File: src/rtl/ped_req_pkg.sv
// Shared constants and types for the pedestrian push-button conditioning stage.
package ped_req_pkg;

  localparam int DEBOUNCE_TICKS_DEF = 20;
  localparam int LONG_TICKS_DEF     = 1000;

  typedef enum logic {
    ST_STABLE   = 1'b0,
    ST_CHANGING = 1'b1
  } db_state_e;

endpackage

File: src/rtl/btn_debounce_ch.sv
// One button channel: 2-FF synchroniser, tick-paced debounce FSM, press edge detect
// and, when PED_REQ_LONGPRESS_EN is defined, a long-press hold counter.
//
// state       | meaning
// ST_STABLE   | synced level matches accepted level; counter held at 0
// ST_CHANGING | synced level differs; counting ticks towards acceptance
module btn_debounce_ch
  import ped_req_pkg::*;
#(
  parameter int DEBOUNCE_TICKS = DEBOUNCE_TICKS_DEF,
  parameter int CNT_W          = 5,
  parameter int LONG_TICKS     = LONG_TICKS_DEF
) (
  input  logic clk,
  input  logic rst_n,
  input  logic tick_en,
  input  logic btn_raw,
  output logic btn_level,
  output logic btn_press,
  output logic long_press
);

  localparam logic [CNT_W-1:0] CNT_TERM = CNT_W'(DEBOUNCE_TICKS - 1);
  localparam logic [CNT_W-1:0] CNT_MAX  = '1;

  logic [1:0]       sync_q;
  logic             synced;
  db_state_e        state_q, state_nxt;
  logic [CNT_W-1:0] cnt_q, cnt_nxt;
  logic             stable_q, stable_nxt;
  logic             stable_prev_q;

  assign synced = sync_q[1];

  always_ff @(posedge clk or negedge rst_n) begin
    if (!rst_n) begin
      sync_q        <= 2'b00;
      state_q       <= ST_STABLE;
      cnt_q         <= '0;
      stable_q      <= 1'b0;
      stable_prev_q <= 1'b0;
    end else begin
      sync_q        <= {sync_q[0], btn_raw};
      state_q       <= state_nxt;
      cnt_q         <= cnt_nxt;
      stable_q      <= stable_nxt;
      stable_prev_q <= stable_q;
    end
  end

  always_comb begin
    state_nxt  = state_q;
    cnt_nxt    = cnt_q;
    stable_nxt = stable_q;
    case (state_q)
      ST_STABLE: begin
        cnt_nxt = '0;
        if (synced != stable_q) state_nxt = ST_CHANGING;
      end
      ST_CHANGING: begin
        // A return to the accepted level before acceptance is a glitch.
        if (synced == stable_q) begin
          state_nxt = ST_STABLE;
          cnt_nxt   = '0;
        end else if (tick_en) begin
          if (cnt_q == CNT_TERM) begin
            stable_nxt = synced;
            cnt_nxt    = '0;
            state_nxt  = ST_STABLE;
          end else if (cnt_q != CNT_MAX) begin
            cnt_nxt = cnt_q + 1'b1;
          end
        end
      end
      default: begin
        state_nxt = ST_STABLE;
        cnt_nxt   = '0;
      end
    endcase
  end

  assign btn_level = stable_q;
  assign btn_press = stable_q & ~stable_prev_q;

`ifdef PED_REQ_LONGPRESS_EN
  localparam int HOLD_W = $clog2(LONG_TICKS + 1);
  localparam logic [HOLD_W-1:0] HOLD_TERM = HOLD_W'(LONG_TICKS - 1);
  localparam logic [HOLD_W-1:0] HOLD_SAT  = HOLD_W'(LONG_TICKS);

  logic [HOLD_W-1:0] hold_q;
  logic              long_q;

  // Saturating past the terminal count is what suppresses repeats.
  always_ff @(posedge clk or negedge rst_n) begin
    if (!rst_n) begin
      hold_q <= '0;
      long_q <= 1'b0;
    end else begin
      long_q <= 1'b0;
      if (!stable_q) begin
        hold_q <= '0;
      end else if (tick_en) begin
        if (hold_q == HOLD_TERM) begin
          long_q <= 1'b1;
          hold_q <= HOLD_SAT;
        end else if (hold_q < HOLD_TERM) begin
          hold_q <= hold_q + 1'b1;
        end
      end
    end
  end

  assign long_press = long_q;
`else
  logic cfg_unused;
  assign cfg_unused = (LONG_TICKS > 0);
  assign long_press = 1'b0;
`endif

endmodule

File: src/rtl/ped_request_debounce.sv
// Pedestrian button conditioning: per-channel debounce plus sticky request latch.
// Optional long-press detection is built when PED_REQ_LONGPRESS_EN is defined.
module ped_request_debounce
  import ped_req_pkg::*;
#(
  parameter int NUM_BTN        = 2,
  parameter int DEBOUNCE_TICKS = DEBOUNCE_TICKS_DEF,
  parameter int CNT_W          = 5,
  parameter int LONG_TICKS     = LONG_TICKS_DEF
) (
  input  logic               clk,
  input  logic               rst_n,
  input  logic               tick_en,
  input  logic [NUM_BTN-1:0] btn_raw,
  input  logic [NUM_BTN-1:0] req_ack,
  output logic [NUM_BTN-1:0] btn_level,
  output logic [NUM_BTN-1:0] btn_press,
  output logic [NUM_BTN-1:0] req_pending,
  output logic [NUM_BTN-1:0] long_press
);

  logic [NUM_BTN-1:0] req_q;

  for (genvar i = 0; i < NUM_BTN; i++) begin : g_ch
    btn_debounce_ch #(
      .DEBOUNCE_TICKS(DEBOUNCE_TICKS),
      .CNT_W         (CNT_W),
      .LONG_TICKS    (LONG_TICKS)
    ) u_ch (
      .clk       (clk),
      .rst_n     (rst_n),
      .tick_en   (tick_en),
      .btn_raw   (btn_raw[i]),
      .btn_level (btn_level[i]),
      .btn_press (btn_press[i]),
      .long_press(long_press[i])
    );
  end

  // A press in the same clk as an ack keeps the request set.
  always_ff @(posedge clk or negedge rst_n) begin
    if (!rst_n) begin
      req_q <= '0;
    end else begin
      req_q <= btn_press | (req_q & ~req_ack);
    end
  end

  assign req_pending = req_q;

endmodule

File: config.mk
export PLATFORM = ihp-sg13g2
export DESIGN_NAME = ped_request_debounce
export DESIGN_NICKNAME = d
export VERILOG_FILES = /design/src/rtl/ped_req_pkg.sv /design/src/rtl/btn_debounce_ch.sv /design/src/rtl/ped_request_debounce.sv
export SDC_FILE = /design/constraint.sdc
export NUM_CORES = 1
export LEC_CHECK = 0
export BUFFER_PORTS_ARGS = -buffer_cell sg13g2_buf_2
export CAP_MARGIN = 25
export CORE_ASPECT_RATIO = 1.25
export CORE_UTILIZATION = 26
export DETAILED_ROUTE_END_ITERATION = 8
export SLEW_MARGIN = 20
export SYNTH_ARGS = -nofsm -noshare
export SYNTH_HDL_FRONTEND = slang
export SYNTH_SLANG_ARGS = --single-unit
File: constraint.sdc
create_clock -name clk -period 1.3 [get_ports clk]
set_clock_uncertainty 0.1 [all_clocks]
set_input_delay 0.065 -clock clk [delete_from_list [all_inputs] [get_ports clk]]
set_output_delay 0.065 -clock clk [all_outputs]
set_load 0.03 [all_outputs]
==> flow_metrics.env <==
export IMPL_layout_drive_gt1_share_pct=16.4
export IMPL_switchingPower_w=0.000168
export IMPL_pre_cts_ws_ns=0.298
export IMPL_grt_pass1_wl_microns=4010
export IMPL_p_leak_nw=295
export IMPL_synth_area_per_cell_sq_um=18.9
export IMPL_numCtsBuffers=5
export IMPL_cts_root_buf="buf_4"
export IMPL_grt_setup_unrepaired="false"
export IMPL_io_pins=15
export IMPL_status="finished, final reports clean"
export IMPL_relSlewSlack_pct=91.0
export IMPL_gp_congestion=0.449
export IMPL_cap_viol_max_count=0
export IMPL_yosysUniqueCellTypes=20
export IMPL_cts_sinks=22
export IMPL_period_share_pct=85.6
export IMPL_ys_seq_area_share_pct=60.8
export IMPL_antenna_found_initial=0
export IMPL_finalNetCount=123
export IMPL_remaining_drc_errors=0
export IMPL_cp_max_fo=7
export IMPL_final_common_cell="dfrbpq_1"
export IMPL_postCtsSetupBuffers=0
export IMPL_sw_frac_of_total_pct=13.4
export IMPL_ctsHtreeMaxLevel=2
export IMPL_critPathKind="in2reg"
export IMPL_die_area_sq_um=13900
export IMPL_finalSetupTns_ns=0
export IMPL_cts_clk_slew_worst_paths_ns=0.04
export IMPL_synth_warnings=1
export IMPL_drv_fanout=0
export IMPL_ant_nets=0
export IMPL_cp_required_ns=1.25
export IMPL_clkLatencyLatePin_ns=0.19
export IMPL_worst_setup_path_start_kind="input pin"
export IMPL_grt_usage_pct=2.79
export IMPL_vias=702
export IMPL_max_freq_ghz=0.899
export IMPL_initial_core_util_pct=26.6
export IMPL_layout_common_cells="22 x dfrbpq_1, 12 x buf_2, 10 x a21oi_1"
export IMPL_hold_viol_final=0
export IMPL_grt_max_degree=9
export IMPL_area_growth_syn_to_layout_pct=14.5
export IMPL_die_y_microns=127
export IMPL_portBuffers=12
export IMPL_grt_pass1_vias=690
export IMPL_fillers=452
export IMPL_min_period_ns=1.11
export IMPL_rows=24
export IMPL_diodes=0
export IMPL_synth_cells=94
export IMPL_irDropWorstVdd_mv=2.44
export IMPL_overflow=0
export IMPL_critPathArrivalTime_ns=1.06
export IMPL_p_comb_share_pct=3.4
export IMPL_drt_first_pass_iters=4
export IMPL_tightest_slew_ns=0.226
export IMPL_slew_violations=0
export IMPL_hpwl_microns=1790
export IMPL_intPower_w=0.00109
export IMPL_ys_ff_latch=22
export IMPL_drtIter0Drc=39
export IMPL_drt_wl_total_microns=2360
export IMPL_power_density_nw_per_um2=618
export IMPL_clkPwrFrac_pct=22.8
export IMPL_routed_via_density=6.05
export IMPL_min_path_type="in2async"
export IMPL_cts_tree="done"
export IMPL_seq_power_share_pct=73.7
export IMPL_tap_cell_count=0
export IMPL_die_w_microns=109
export IMPL_setup_worst_path_end_class="flip-flop"
export IMPL_clock_path_buffers=2
export IMPL_fp_coreArea_sq_um=6660
export IMPL_cts_resized=0
export IMPL_setup_viol=0
export IMPL_setup_ws_ns=0.188
export IMPL_wl_per_cell_microns=20.4
export IMPL_synth_area_sq_um=1770
-- repair_timing --
action                                  CTS  global route
endpoints found under the setup margin    0             0
endpoints found under the hold margin     5             0
hold buffers                              5             0
-- Yosys cell counts (all sizes together) --
cell | n | area (sq um)
inv | 6 | 32.7
dfrbpq | 22 | 1080
xnor2 | 2 | 29.0
a221oi | 2 | 29.0
nor2b | 2 | 18.1
tielo | 1 | 7.26
nand2b | 8 | 72.6
a21oi | 10 | 90.7
nand2 | 4 | 29.0
o21ai | 4 | 36.3
and3 | 4 | 50.8
buf | 7 | 52.6
nor4 | 4 | 65.3
and4 | 2 | 29.0
nor2 | 6 | 43.5
nor3 | 6 | 54.4
mux2 | 2 | 36.3
nand3 | 2 | 18.1
-- power by group through the flow --
| stage | logic [W] | registers [W] | clock network [W] |
|---|---|---|---|
| 3_5_place_dp | 0.0000344 | 0.000936 | 0 |
| 3_3_place_gp | 0.0000338 | 0.000935 | 0 |
| 2_1_floorplan | 0.0000172 | 0.000936 | 0 |
| 5_1_grt | 0.0000479 | 0.000925 | 0.000327 |
| 6_report | 0.0000433 | 0.000926 | 0.000286 |
| 4_1_cts | 0.0000437 | 0.000925 | 0.000297 |
-- flip-flops by register name, indices dropped and copies added (netlist names) --
name,count
g_ch.u_ch.state_q,2
req_pending,2
g_ch.u_ch.sync_q,4
g_ch.u_ch.stable_prev_q,2
g_ch.u_ch.btn_level,2
g_ch.u_ch.cnt_q,10
-- area by class of cell --
class                      instances  area [sq um]  share of cell area (%)
timing repair buffer              21           220                    10.8
tie                                2          14.5                   0.715
inverter                           6          32.7                    1.61
sequential                        22          1080                    53.1
clock buffer                       5          72.6                    3.57
multi-input combinational         58           602                    29.7
clock inverter                     2          10.9                   0.536
-- cells by family after synthesis --
kind of cell / after synthesis / share of synthesized area, %
other: 1 / 0.409
and+or+nand+nor: 38 / 21.5
DFF: 22 / 60.8
xor gates and xnor gates: 2 / 1.64
AOI/OAI and AO/OA: 16 / 8.80
muxes: 2 / 2.05
buffers and inverters: 13 / 4.81
-- per-stage QoR --
stage	cells	area, sq um	util [%]	power, W	hold WS [ns]
final	116	2030	30.5	0.00126	0.0109
after global routing	116	2030	30.5	0.00130	0.000209
after CTS	116	2030	30.5	0.00127	0.0104
after detailed placement	104	1870	28.0	0.000970	0.0561
after global placement	104	1870	28.0	0.000969	0.0556
after floorplan	95	1780	-	0.000953	-0.00277
-- final timing paths --
check / slack, ns / startpoint / to / depth (start not counted)
min reg2reg: 0.10 / g_ch[0].u_ch.sync_q[0] / g_ch[0].u_ch.sync_q[1] / 0
max reg2reg: 0.29 / g_ch[1].u_ch.cnt_q[0] / g_ch[1].u_ch.btn_level / 3
max: 0.19 / tick_en / g_ch[1].u_ch.cnt_q[2] / 6
min: 0.01 / rst_n / g_ch[1].u_ch.stable_prev_q / 1
min in group clk: 0.10 / g_ch[0].u_ch.sync_q[0] / g_ch[0].u_ch.sync_q[1] / 0
max in group asynchronous: 0.79 / rst_n / g_ch[0].u_ch.cnt_q[2] / 2
-- critical path, stage by stage --
cell and delay (ns):
dlygate4sd3_1 0.35, buf_2 0.11, buf_1 0.13, and3_1 0.18, nand2_1 0.07, a221oi_1 0.16
-- per-layer routing --
metal,vias up,wire length [microns],GRT usage [%]
Metal1,379,-,-
Metal2,310,1400,8.25
Metal3,13,921,3.65
Metal4,0,42,0
Metal5,-,0,0
(Power assumes the default switching activity.)
